[src/rtl/hazard_ctrl.sv]
// hazard_ctrl: pipeline hazard controller for the LC-3b datapath.
// Arbitrates data-memory waits (including two-access LDI/STI), load-use
// interlocks and instruction-fetch misses into per-stage stall/bubble
// controls. Also keeps a one-entry writeback hold register for forwarding
// and a saturating count of stalled cycles.
module hazard_ctrl (
  input  logic        clk,
  input  logic        reset_n,
  input  logic [3:0]  ifid_opcode,
  input  logic        ifid_bit5,
  input  logic        ifid_bit11,
  input  logic [2:0]  ifid_src1,
  input  logic [2:0]  ifid_src2,
  input  logic [2:0]  ifid_dest,
  input  logic [3:0]  idex_opcode,
  input  logic [2:0]  idex_dest,
  input  logic        idex_ld_dest,
  input  logic        exme_mem_access,
  input  logic        exme_indirect,
  input  logic        dmem_resp,
  input  logic        imem_resp,
  input  logic        imem_read,
  input  logic        mewb_ld_dest,
  input  logic [2:0]  destmux_out,
  input  logic [15:0] wb_data,
  output logic        stall_pc,
  output logic        stall_ifid,
  output logic        stall_idex,
  output logic        stall_exme,
  output logic        stall_mewb,
  output logic        bubble_ifid,
  output logic        bubble_idex,
  output logic        mem_phase,
  output logic        ld_ptr,
  output logic [19:0] hold_reg_out,
  output logic [15:0] stall_count
);

  // LC-3b opcodes that matter for operand usage
  localparam logic [3:0] OP_ADD = 4'b0001;
  localparam logic [3:0] OP_LDB = 4'b0010;
  localparam logic [3:0] OP_STB = 4'b0011;
  localparam logic [3:0] OP_JSR = 4'b0100;
  localparam logic [3:0] OP_AND = 4'b0101;
  localparam logic [3:0] OP_LDR = 4'b0110;
  localparam logic [3:0] OP_STR = 4'b0111;
  localparam logic [3:0] OP_NOT = 4'b1001;
  localparam logic [3:0] OP_LDI = 4'b1010;
  localparam logic [3:0] OP_STI = 4'b1011;
  localparam logic [3:0] OP_JMP = 4'b1100;
  localparam logic [3:0] OP_SHF = 4'b1101;

  typedef enum logic [1:0] {
    ST_IDLE  = 2'd0,
    ST_WAIT1 = 2'd1,
    ST_WAIT2 = 2'd2
  } mem_state_t;

  mem_state_t  state_reg, state_next;
  logic        mem_stall;
  logic        load_use;
  logic        imem_wait;
  logic [2:0]  src_used;
  logic [2:0]  src_field [3];
  logic [2:0]  src_hit;

  // Decode which IF/ID register fields are actually read (src1, src2, dest-as-source)
  always_comb begin
    src_used = 3'b000;
    unique case (ifid_opcode)
      OP_ADD, OP_AND:                          src_used = {1'b0, ~ifid_bit5, 1'b1};
      OP_NOT, OP_SHF, OP_LDB, OP_LDR, OP_LDI,
      OP_JMP:                                  src_used = 3'b001;
      OP_JSR:                                  src_used = {2'b00, ~ifid_bit11};
      OP_STB, OP_STI, OP_STR:                  src_used = 3'b101;
      default:                                 src_used = 3'b000;
    endcase
  end

  assign src_field[0] = ifid_src1;
  assign src_field[1] = ifid_src2;
  assign src_field[2] = ifid_dest;

  generate
    for (genvar gi = 0; gi < 3; gi++) begin : g_src_cmp
      assign src_hit[gi] = src_used[gi] && (src_field[gi] == idex_dest);
    end
  endgenerate

  assign load_use  = idex_ld_dest && (idex_opcode inside {OP_LDB, OP_LDR, OP_LDI}) && (|src_hit);
  assign imem_wait = imem_read && !imem_resp;

  // Data-memory wait sequencer: next state plus combinational stall/phase/pointer strobes
  always_comb begin
    state_next = state_reg;
    mem_stall  = 1'b0;
    ld_ptr     = 1'b0;
    mem_phase  = 1'b0;
    unique case (state_reg)
      ST_IDLE: begin
        if (exme_mem_access) begin
          if (exme_indirect) begin
            mem_stall = 1'b1;
            if (dmem_resp) begin
              ld_ptr     = 1'b1;
              state_next = ST_WAIT2;
            end else begin
              state_next = ST_WAIT1;
            end
          end else if (!dmem_resp) begin
            mem_stall  = 1'b1;
            state_next = ST_WAIT1;
          end
        end
      end
      ST_WAIT1: begin
        if (!dmem_resp) begin
          mem_stall = 1'b1;
        end else if (exme_indirect) begin
          ld_ptr     = 1'b1;
          mem_stall  = 1'b1;
          state_next = ST_WAIT2;
        end else begin
          state_next = ST_IDLE;
        end
      end
      ST_WAIT2: begin
        mem_phase = 1'b1;
        if (dmem_resp) state_next = ST_IDLE;
        else           mem_stall  = 1'b1;
      end
      default: state_next = ST_IDLE;
    endcase
  end

  // Stall/bubble arbitration: memory wait beats load-use beats fetch miss
  always_comb begin
    stall_pc    = 1'b0;
    stall_ifid  = 1'b0;
    stall_idex  = 1'b0;
    stall_exme  = 1'b0;
    stall_mewb  = 1'b0;
    bubble_ifid = 1'b0;
    bubble_idex = 1'b0;
    if (mem_stall) begin
      stall_pc   = 1'b1;
      stall_ifid = 1'b1;
      stall_idex = 1'b1;
      stall_exme = 1'b1;
      stall_mewb = 1'b1;
    end else if (load_use) begin
      stall_pc    = 1'b1;
      stall_ifid  = 1'b1;
      bubble_idex = 1'b1;
    end else if (imem_wait) begin
      stall_pc    = 1'b1;
      bubble_ifid = 1'b1;
    end
  end

  // Memory sequencer state register
  always_ff @(posedge clk or negedge reset_n) begin
    if (!reset_n) state_reg <= ST_IDLE;
    else          state_reg <= state_next;
  end

  // Writeback hold register follows MEM/WB unless that stage is frozen
  always_ff @(posedge clk or negedge reset_n) begin
    if (!reset_n)         hold_reg_out <= 20'h0;
    else if (!stall_mewb) hold_reg_out <= {mewb_ld_dest, destmux_out, wb_data};
  end

  // Saturating count of cycles in which any stage is held
  always_ff @(posedge clk or negedge reset_n) begin
    if (!reset_n) begin
      stall_count <= 16'h0;
    end else if ((stall_pc | stall_ifid | stall_idex | stall_exme | stall_mewb)
                 && (stall_count != 16'hFFFF)) begin
      stall_count <= stall_count + 16'd1;
    end
  end

endmodule
[config.mk]
export PLATFORM = asap7
export DESIGN_NAME = hazard_ctrl
export DESIGN_NICKNAME = d
export VERILOG_FILES = /design/src/rtl/hazard_ctrl.sv
export SDC_FILE = /design/constraint.sdc
export NUM_CORES = 1
export LEC_CHECK = 0
export BUFFER_PORTS_ARGS = -buffer_cell BUFx2_ASAP7_75t_R
export CAP_MARGIN = 10
export CORE_MARGIN = 2
export CORE_UTILIZATION = 45
export CORNER = BC
export DETAILED_ROUTE_END_ITERATION = 10
export PLACE_DENSITY = 0.83
export SETUP_SLACK_MARGIN = 10.0
export SLEW_MARGIN = 10
export SYNTH_ARGS = -nofsm -noshare
export SYNTH_HDL_FRONTEND = slang
export SYNTH_SLANG_ARGS = --single-unit
[constraint.sdc]
# times in ps, capacitances in fF
create_clock -name clk -period 258 [get_ports clk]
set_input_delay 25.8 -clock clk [delete_from_list [all_inputs] [get_ports clk]]
set_output_delay 25.8 -clock clk [all_outputs]
set_load 10 [all_outputs]
# Yosys cells after proc, flatten, opt, wreduce, memory -nomap -nowiden
# Cells that the tools add are included.
[totals]
reg_bits = 38
latch_bits = 0
ramBits = 0
mem_bits_ro = 0
in_bits = 50
n_memories = 0
[classes]
n_addsub = 1
multipliers = 0
n_div = 0
order_cmp = 0
n_eq_ne = 25
shift = 0
n_mux = 30
bitwise_logic = 6
n_reduce_logical = 15
[ops]
columns = ["op", "n"]
rows = [
  ["== test 4 bit, second input constant", 6],
  ["== test 4 x 3 -> 1 bit, second input constant", 5],
  ["two-way mux 1 bit", 19],
  ["adder 16 x 1 -> 16 bit, second input constant", 1],
  ["!= test 16 bit, second input constant", 1],
  ["two-way mux 2 bit", 7],
  ["== test 4 x 2 -> 1 bit, second input constant", 3],
  ["case mux 3 bit (4 select lines)", 1],
  ["== test 3 bit", 3],
  ["logical AND 1 bit", 7],
  ["!= test 2 bit, second input constant", 3],
  ["case mux 2 bit (3 select lines)", 1],
  ["OR reduction 3 bit", 2],
  ["OR reduction 6 bit", 1],
  ["== test 4 x 1 -> 1 bit, second input constant", 1],
  ["bitwise OR 1 bit", 4],
  ["AND reduction 4 bit", 1],
  ["!= test 3 bit, second input constant", 1],
  ["case mux 1 bit (3 select lines)", 1],
  ["nonzero test 3 bit", 1],
  ["== test 2 x 1 -> 1 bit, second input constant", 1],
  ["== test 2 bit, second input constant", 1],
  ["zero test 2 bit", 1],
  ["inverter 1 bit", 2],
  ["other kinds (3)", 3],
]

# Depth between registers and ports, before layout
# Gate-level depths: netlist of the first run.
[logic_depth]
depth_word = 13
mapped_depth = 7
ltp_nobuf = 6

# Least setup slack after synthesis of the first run
# No wires, ideal clock.
[synth_path]
path_type = "input port to output port"
from = "input ifid_dest[2]"
to = "output bubble_ifid"
t_arrival_ps = 220.8
t_required_ps = 232.2
path_slack_ps = 11.4
stages = 7
path_buffers = 1
path_cell_list = "XOR2x2 OR5x1 AO21x1 AO21x1 BUFx6f NAND2x1 NOR2x1"
[synth_between]
elab_chain_cells = 6
[synth_rtl]
columns = ["element", "line", "text"]
rows = [
  ["start: declaration", "14", "input logic [2:0] ifid_dest,"],
  ["== test 3 bit", "86", "assign src_hit[gi] = src_used[gi] && (src_field[gi] == idex_dest);"],
  ["logical AND 1 bit", "86", ""],
  ["OR reduction 3 bit", "90", "assign load_use = idex_ld_dest && (idex_opcode inside {OP_LDB, OP_LDR, OP_LDI}) && (|src_hit);"],
  ["logical AND 1 bit", "90", ""],
  ["two-way mux 1 bit", "151", "end else if (load_use) begin"],
  ["two-way mux 1 bit", "145", "if (mem_stall) begin"],
  ["end: declaration", "31", "output logic bubble_ifid,"],
]
# No other way between the ends.

# Worst setup path after layout of the first run
[layout_path]
from = "register stall_count[4]"
to = "register stall_count[15]"
[layout_between]
elab_chain_cells = 2
elab_cells_between_ends = 3
[layout_rtl]
columns = ["element", "line", "text"]
rows = [
  ["start: declaration", "36", "output logic [15:0] stall_count"],
  ["start signal: assignment", "179", "stall_count <= stall_count + 16'd1;"],
  ["branches (longest 2 deep; another with adder 16 x 1 -> 16 bit)", "--", ""],
]
# Parallel ways; which one is timed is not known.
# A chain may end at the register's enable or synchronous reset.

==> results.ini, run 1 <==
[outcome]
outcome=completed

[drt]
drc=0
m3RoutedLength_um=332
wl_m2_um=300
wl_m4_um=134
drt_pre_antenna_iters=3
wl_per_cell_um=1.74
dr.first_iter.drc_count=52
totalWireLength_um=788
postRouteAntennaNets=0
avgViaCountPerCell=5.63
vias=2543

[floorplanning]
rows=30
dieArea_um2=154
dieWidth_um=12.4
chipHeight_um=12.4
io_pins=95
core_area_um2=67.4
initial_core_util=0.472

[worst_setup_path]
critPathTopFamily=simple AND/OR/NAND/NOR gates
setup.worst_path.class=reg2reg
ff2ff_setup_slack_ps=17
r2r_cells=6
r2r_start=stall_count[4]
cp_cell_sequence=OR5x1, OR4x2, OR3x2, OR4x2, AO21x1, NAND2x1
crit_start=stall_count[4]
endpoint=stall_count[15]
required_ps=283
cp_max_fo=7
cp-end-kind=register
critPathBufInv=0
cp_slowest_cell=DFFASRHQNx1
cpPeakStageDelay_ps=53
arrival_ps=266
r2r-end=stall_count[15]
crit_top_cell=OR4x2
crit_path_start_kind=register
cp.depth=6

[synthesis]
syn_area_um2=31.8
ys_ff_latch=38
synth_warnings=1
async_reset_ff_frac=1.00
ys_seq_area_frac=0.453
synth-main-ff-cell=DFFASRHQNx1
synthDistinctLibCells=33
synth_area_per_cell_um2=0.136
syn_inst=234
synthTopCellsByArea=DFFASRHQNx1 (45%), AO21x1 (9.1%), NOR2x1 (7.2%)
yosysTopAreaCell=DFFASRHQNx1
synth_top_area_share=0.453

[global_routing]
track_usage=0.0623
grt_max_degree=39
grt_pass1_wl_mm=1.26
gr-total-overflow=0
grt_pass1_vias=2480

[cts]
clockRootBuffer=BUFx2
path_clk_slew_ps=25
h-tree-depth=2
clock_latency_ps=38
clk_path_buf_depth=2
numCtsBuffers=5
cts_sinks=38
cts_tree=built

[place]
gp_congestion=0.558
post_dp_cell_area_um2=42.0
dp_hpwl_um=629
port_buffers=94

[cells_and_area]
drive_above_1_share=0.421
area_growth_syn_to_layout_pct=39.5
nFillCells=350
largest_register_ff_count=20
layout_common_cells=BUFx2 (120), INVx1 (48), DFFASRHQNx1 (38), TIEHIx1 (38), AO21x1 (33)
nets=442
design_area_um2=44.4
layout_commonest_cell=BUFx2
antennaDiodeCount=0
utilization=0.658

[job]
drv_cap=0

[sta]
hold_viol_final=0
skew_ps=3.07
rsz0062_at_grt=no
finalMaxSlewViolations=0
period_minus_slack_ps=241
timing.fmax_mhz=4150
min_period_over_period=0.934
setup_viol=0
finalSetupTns_ps=0
slew_headroom=0.626
tightest_slew_ps=120
whs_ps=2.72

[pwr]
leakage_nw=23.0
ir_worst_vdd_v=0.00521
power.density_nw_per_um2=19100
design_power_total_mw=0.849

[min_path]
worst_hold_path_type=in2reg

-- routing by layer --
layer,global-route usage,vias to the layer above,part of all wire
M6,0,0,0
M3,0.111,177,0.42
M5,0.0102,0,0.027
M7,0,-,0
M2,0.138,1309,0.38
M4,0.0479,30,0.17
M1,-,1027,-
-- repair_timing --
item,CTS,global route
hold buffers,21,0
setup buffers,0,0
endpoints found under the setup margin,1,0
hold endpoints to repair,21,0
resized for setup,1,0
-- synth_stat cells, types with 2 or more instances --
cell type and instances:
INVx1 48, DFFASRHQNx1 38, AO21x1 33, NOR2x1 26, OR3x1 11, XOR2x2 9, BUFx2 7, NAND2x1 7
OR4x1 7, OA21x2 6, OA211x2 4, XNOR2x2 4, AND2x2 3, AOI21x1 3, AOI22x1 3, AND3x1 2
AOI211x1 2, OAI21x1 2, OR3x4 2, OR4x2 2, OR5x1 2, XNOR2x1 2
-- metrics by stage --
| stage | setup WS, ps | instances |
|---|---|---|
| 2_1_floorplan | 11.4 | 271 |
| 3_3_place_gp | 26.9 | 424 |
| 3_5_place_dp | 23.2 | 424 |
| 4_1_cts | 17.7 | 452 |
| 5_1_grt | 11.2 | 452 |
| 6_report | 17.1 | 452 |
-- cell type report --
type / instances / area, um2 / share of cell area
well taps: 60 / 1.75 / 0.0394
inverters: 48 / 2.10 / 0.0473
repair buffers: 122 / 9.00 / 0.203
tie cells: 38 / 1.66 / 0.0375
flip-flops and latches: 38 / 14.4 / 0.325
clock buffers: 7 / 0.831 / 0.0187
multi-input cells: 139 / 14.6 / 0.329
-- logic make-up after synthesis --
family	after synthesis	share of synthesized area
buffers and inverters	56	0.0867
other	1	0.00138
AND/OR/NAND/NOR	68	0.203
AO/OA/AOI/OAI	56	0.180
XOR/XNOR	15	0.0766
flip-flops	38	0.453
-- power breakdown --
part / internal, mW / leakage, nW / switching, mW
Combinational: 0.156 / 17.9 / 0.274
Clock: 0.0785 / 0.674 / 0.0707
Sequential: 0.240 / 4.47 / 0.0295
-- worst min-delay path by stage --
| stage | from | endpoint | slack [ps] | cells after the start |
|---|---|---|---|---|
| final | exme_mem_access | state_reg[0] | 3 | 3 |
| after global routing | exme_mem_access | state_reg[0] | 2 | 3 |
| after CTS | exme_mem_access | state_reg[0] | 2 | 3 |
| after detailed placement | dmem_resp | state_reg[0] | 39 | 2 |
| after global placement | dmem_resp | state_reg[0] | 39 | 2 |
| after floorplan | reset_n | hold_reg_out[0] | 9 | 0 |
-- worst min-delay path: cells and delay by family --
family | cells | cell delay [ps]
AND/OR/NAND/NOR | 1 | 7
AO/OA/AOI/OAI | 1 | 11
buffers and inverters | 1 | 11
No activity file was read; power rests on OpenSTA's default activity.
==> inputs of run 2 (changes only) <==
--- a/config.mk
+++ b/config.mk
@@ -11,6 +11,7 @@
 export CORE_UTILIZATION = 45
 export CORNER = BC
 export DETAILED_ROUTE_END_ITERATION = 10
+export MAX_ROUTING_LAYER = M5
 export PLACE_DENSITY = 0.83
 export SETUP_SLACK_MARGIN = 10.0
 export SLEW_MARGIN = 10
==> run 2 against run 1 <==
Largest power group unchanged. Sequential share of layout area is essentially flat. Power down 0.29%. Clock skew up 0.074 ps. Flip-flop and latch count stayed put. Highest routed layer unchanged. Critical endpoint unchanged.
==> results.ini, run 2 (synthesized netlist as in run 1, its figures left out) <==
[cts]
path_clk_slew_ps=25  ; about the same
clk_path_buf_depth=2  ; unchanged
clockRootBuffer=BUFx2
cts_tree=built
numCtsBuffers=5  ; unchanged
clock_latency_ps=38  ; about the same
cts_sinks=38  ; unchanged
h-tree-depth=2  ; unchanged

[floorplanning]
core_area_um2=67.4  ; unchanged
dieArea_um2=154  ; unchanged
dieWidth_um=12.4  ; unchanged
rows=30  ; unchanged
io_pins=95  ; unchanged
chipHeight_um=12.4  ; unchanged
initial_core_util=0.472  ; unchanged

[cells_and_area]
area_growth_syn_to_layout_pct=39.5  ; about the same
layout_common_cells=BUFx2 (121), INVx1 (48), DFFASRHQNx1 (38), TIEHIx1 (38), AO21x1 (33)
design_area_um2=44.4  ; about the same
drive_above_1_share=0.422  ; +0.00147
largest_register_ff_count=20  ; unchanged
nFillCells=363  ; +3.7%
final_cells=453  ; +0.22%
utilization=0.659  ; about the same
antennaDiodeCount=0  ; unchanged
nets=442  ; unchanged
layout_commonest_cell=BUFx2

[drt]
wl_per_cell_um=1.74  ; -0.47%
totalWireLength_um=786  ; -0.25%
drc=0  ; unchanged
drt_pre_antenna_iters=4  ; +1
avgViaCountPerCell=5.77  ; +2.5%
postRouteAntennaNets=0  ; unchanged
vias=2613  ; +2.8%
dr.first_iter.drc_count=84  ; +62%

[sta]
setup_viol=0  ; unchanged
hold_viol_final=0  ; unchanged
rsz0062_at_grt=no
finalSetupTns_ps=0  ; unchanged
min_period_over_period=0.927  ; -0.00684
finalMaxSlewViolations=0  ; unchanged
timing.fmax_mhz=4180  ; +0.74%
period_minus_slack_ps=239  ; -1.76 ps
tightest_slew_ps=126  ; +6.44 ps
slew_headroom=0.606  ; -0.0201
skew_ps=3.14  ; +0.0744 ps

[place]
port_buffers=94  ; unchanged
gp_congestion=0.590  ; +5.8%
dp_hpwl_um=634  ; +0.75%
post_dp_cell_area_um2=42.0  ; unchanged
dpl.cell_count=424  ; unchanged

[pwr]
p_int_mw=0.471  ; -0.82%
leakage_nw=23.0  ; -0.14%
power.density_nw_per_um2=19100  ; -0.32%
p_sw_mw=0.376  ; +0.38%
swShare=0.444  ; +0.00296
design_power_total_mw=0.846  ; -0.29%
p_comb_frac=0.509  ; +0.002
seq_power_share=0.318  ; about the same
power_frac_clock=0.173  ; -0.003
ir_worst_vdd_v=0.00499  ; -4.2%

[global_routing]
grt_max_degree=39  ; unchanged
use_m2=0.132  ; -0.00588
gr-total-overflow=0  ; unchanged
top_usage_layer=M2
grt_util_m4=0.0534  ; +0.00549
grt_pass1_vias=2589  ; +4.4%
grt_pass1_wl_mm=1.24  ; -1.6%
track_usage=0.0805  ; +0.0182
use_m3=0.108  ; -0.00358

[worst_setup_path]
cp_max_fo=7  ; unchanged
crit_path_start_kind=register
arrival_ps=265  ; about the same
required_ps=284  ; about the same
cp-end-kind=register
setup.worst_path.class=reg2reg

[job]
drv_cap=0  ; unchanged

[outcome]
outcome=completed

[min_path]
worst_hold_path_type=in2reg

-- run 2: area by class of cell --
class                      instances  area [um2]  area share
tie                               38        1.66      0.0375
multi-input combinational        139        14.6       0.329
clock buffer                       8       0.846      0.0191
tap                               60        1.75      0.0394
timing repair buffer             122        9.00       0.203
sequential                        38        14.4       0.325
inverter                          48        2.10      0.0473
-- run 2: layer usage --
layer / share of wire / vias up / wire length (um)
M1: - / 1029 / -
M4: 0.19 / 29 / 149
M7: 0 / - / 0
M3: 0.41 / 185 / 325
M2: 0.36 / 1370 / 285
M6: 0 / 0 / 0
M5: 0.033 / 0 / 26
-- run 2: stage by stage --
stage	hold WS [ps]	worst slack [ps]
5_1_grt	1.55	12.3
3_3_place_gp	38.5	26.9
2_1_floorplan	8.90	11.4
6_report	2.10	18.9
4_1_cts	2.19	19.6
3_5_place_dp	39.1	24.7
-- run 2: worst paths after layout --
check	start	endpoint	slack, ps	cells after the start
setup reg to reg	stall_count[4]	stall_count[15]	19	6
min in group asynchronous	reset_n	hold_reg_out[9]	3	1
max in group asynchronous	reset_n	stall_count[15]	226	1
hold / removal	exme_mem_access	state_reg[0]	2	3
hold reg to reg	stall_count[15]	stall_count[15]	41	1
setup / recovery	stall_count[4]	stall_count[15]	19	6
-- run 2: critical path: stages (launching register included) --
cell	delay (ps)
DFFASRHQNx1	52
OR5x1	42
OR4x2	43
OR3x2	32
OR4x2	32
AO21x1	17
NAND2x1	8
-- run 2: repair_timing --
item	CTS	global route
setup buffers	0	0
hold buffers	21	0
endpoints found under the setup margin	1	0
resized for setup	1	0
hold endpoints to repair	21	0
-- run 2: power groups by stage --
stage                     Clock, mW  Combinational (mW)  Sequential, mW
after floorplan                   0               0.307           0.282
after global placement            0               0.422           0.274
after detailed placement          0               0.424           0.275
after CTS                     0.148               0.433           0.269
after global routing          0.155               0.445           0.272
final                         0.147               0.431           0.269
==> inputs of run 3 (changes only) <==
--- a/config.mk
+++ b/config.mk
@@ -7,9 +7,10 @@
 export LEC_CHECK = 0
 export BUFFER_PORTS_ARGS = -buffer_cell BUFx2_ASAP7_75t_R
 export CAP_MARGIN = 10
-export CORE_MARGIN = 2
 export CORE_UTILIZATION = 45
 export CORNER = BC
+export CTS_CLUSTER_DIAMETER = 20
+export CTS_CLUSTER_SIZE = 12
 export DETAILED_ROUTE_END_ITERATION = 10
 export MAX_ROUTING_LAYER = M5
 export PLACE_DENSITY = 0.83
==> run 3 against run 2 <==
First-iteration DRC count down 14%. Routed wire length is 9.3% lower. Sequential power barely moved. Combinational power hardly changed. Register-to-register slack about the same. Final area is essentially flat. Final cell count rose by 0.22%. Via count shrank 1.3%. Sequential share of layout area about the same. Die area down 30%. Non-clock buffer count up 1.
==> results.ini, run 3 (synthesized netlist as in run 1, its figures left out) <==
[pwr]
swShare=0.461  ; +0.0171
p_comb_frac=0.520  ; +0.011
ir_worst_vdd_v=0.00437  ; -13%
leakage_nw=23.0  ; -0.10%
seq_power_share=0.327  ; +0.009
design_power_total_mw=0.826  ; -2.5%
power_frac_clock=0.152  ; -0.021
p_sw_mw=0.381  ; +1.3%
power.density_nw_per_um2=18600  ; -2.4%
p_int_mw=0.445  ; -5.5%

[cells_and_area]
layout_common_cells=BUFx2 (120), INVx1 (48), DFFASRHQNx1 (38), TIEHIx1 (38), AO21x1 (33)
drive_above_1_share=0.424  ; +0.00147
antennaDiodeCount=0  ; unchanged
utilization=0.654  ; -0.00446
nets=443  ; +0.23%
nFillCells=346  ; -4.7%
largest_register_ff_count=20  ; unchanged
area_growth_syn_to_layout_pct=39.5  ; about the same
layout_commonest_cell=BUFx2

[worst_setup_path]
r2r-end=stall_count[15]
crit_path_start_kind=register
r2r_cells=6  ; unchanged
arrival_ps=265  ; about the same
required_ps=284  ; about the same
cp_cell_sequence=OR5x1, OR4x2, OR3x2, OR4x2, AO21x1, NAND2x1
cp_max_fo=7  ; unchanged
critPathTopFamily=simple AND/OR/NAND/NOR gates
critPathBufInv=0  ; unchanged
cpPeakStageDelay_ps=52  ; about the same
cp-end-kind=register
setup.worst_path.class=reg2reg
cp_slowest_cell=DFFASRHQNx1
ff2ff_setup_slack_ps=19  ; about the same
crit_top_cell=OR4x2
r2r_start=stall_count[4]

[drt]
drc=0  ; unchanged
avgViaCountPerCell=5.68  ; -1.6%
wl_m4_um=92  ; -38%
postRouteAntennaNets=0  ; unchanged
wl_per_cell_um=1.57  ; -9.5%
dr.first_iter.drc_count=72  ; -14%
totalWireLength_um=713  ; -9.3%
top_layer=M5
wl_m2_um=268  ; -6.0%
m3RoutedLength_um=325  ; unchanged
drt_pre_antenna_iters=3  ; -1
vias=2578  ; -1.3%

[place]
port_buffers=94  ; unchanged
dp_slack_ps=24.5  ; -0.267 ps
dp_hpwl_um=556  ; -12%
gp_congestion=0.569  ; -3.6%

[global_routing]
grt_pass1_vias=2527  ; -2.4%
track_usage=0.108  ; +0.0273
grt_max_degree=39  ; unchanged
gr-total-overflow=0  ; unchanged
grt_pass1_wl_mm=1.17  ; -5.5%

[cts]
cts_tree=built
cts_sinks=38  ; unchanged
clockRootBuffer=BUFx2
numCtsBuffers=5  ; unchanged
cts_setup_buffers=0  ; unchanged
path_clk_slew_ps=27  ; +3 ps
clock_latency_ps=39  ; about the same
clk_path_buf_depth=2  ; unchanged
h-tree-depth=2  ; unchanged

[floorplanning]
rows=30  ; unchanged
dieWidth_um=10.4  ; -16%
io_pins=95  ; unchanged
chipHeight_um=10.4  ; -16%
dieArea_um2=108  ; -30%
initial_core_util=0.469  ; -0.00304
core_area_um2=67.8  ; +0.65%

[sta]
tightest_slew_ps=127  ; +1.05 ps
hold_viol_final=0  ; unchanged
skew_ps=3.28  ; +0.134 ps
layout_setup_ws_ps=18.9  ; +0.0128 ps
rsz0062_at_grt=no
setup_viol=0  ; unchanged
whs_ps=4.21  ; +2.11 ps
min_period_over_period=0.927  ; about the same
timing.fmax_mhz=4180  ; about the same
finalSetupTns_ps=0  ; unchanged
finalMaxSlewViolations=0  ; unchanged
slew_headroom=0.603  ; -0.00327
period_minus_slack_ps=239  ; -0.0128 ps

[outcome]
outcome=completed

[min_path]
worst_hold_path_type=in2async

[job]
drv_cap=0  ; unchanged

[run 3: cell types whose count changed in the layout (fill, tap and decap cells not counted)]
cell / previous run / this run
INVx3: 0 / 2
BUFx12: 1 / 0
BUFx2: 121 / 120
BUFx6f: 0 / 1
[run 3: routing by layer]
| metal | vias up | GRT usage |
|---|---|---|
| M7 | - | - |
| M4 | 32 | 0.0377 |
| M2 | 1334 | 0.189 |
| M6 | 0 | - |
| M3 | 181 | 0.155 |
| M1 | 1031 | - |
| M5 | 0 | 0.0250 |
[run 3: what timing repair did]
item                                   4_1_cts  5_1_grt
endpoints found under the hold margin       21        1
resized for setup                            4        1
setup endpoints to repair                    1        1
hold buffers                                21        1
[run 3: layout make-up]
class	count	area, um2	area share
tie	38	1.66	0.0375
clock buffer	6	0.539	0.0122
clock inverter	2	0.146	0.00329
multi-input combinational	139	14.6	0.329
sequential	38	14.4	0.325
tap	60	1.75	0.0394
inverter	48	2.10	0.0473
timing repair buffer	123	9.14	0.206
[run 3: worst max path at each step]
stage,from,to,depth (start not counted)
final,stall_count[4],stall_count[15],6
after CTS,state_reg[1],bubble_idex,5
after floorplan,ifid_dest[2],bubble_ifid,7
after detailed placement,stall_count[4],stall_count[15],6
after global placement,stall_count[4],stall_count[15],6
after global routing,stall_count[4],stall_count[15],6
[run 3: per-stage QoR]
| stage | cells | cell area [um2] |
|---|---|---|
| 5_1_grt | 454 | 44.4 |
| 2_1_floorplan | 271 | 33.4 |
| 3_3_place_gp | 424 | 42.0 |
| 3_5_place_dp | 424 | 42.0 |
| 6_report | 454 | 44.4 |
| 4_1_cts | 453 | 44.3 |
[run 3: power by group through the flow]
stage / Clock (mW) / Combinational [mW] / Sequential [mW]
floorplan: 0 / 0.307 / 0.282
global placement: 0 / 0.418 / 0.274
detailed placement: 0 / 0.422 / 0.276
CTS: 0.127 / 0.431 / 0.270
global route: 0.134 / 0.443 / 0.272
finish: 0.126 / 0.430 / 0.270
[run 3: worst reg2reg max path: cells and delay by family, from the launching register on]
family	cells	stage delay (ps)
compound gates	1	17
flops	1	52
simple gates	5	156
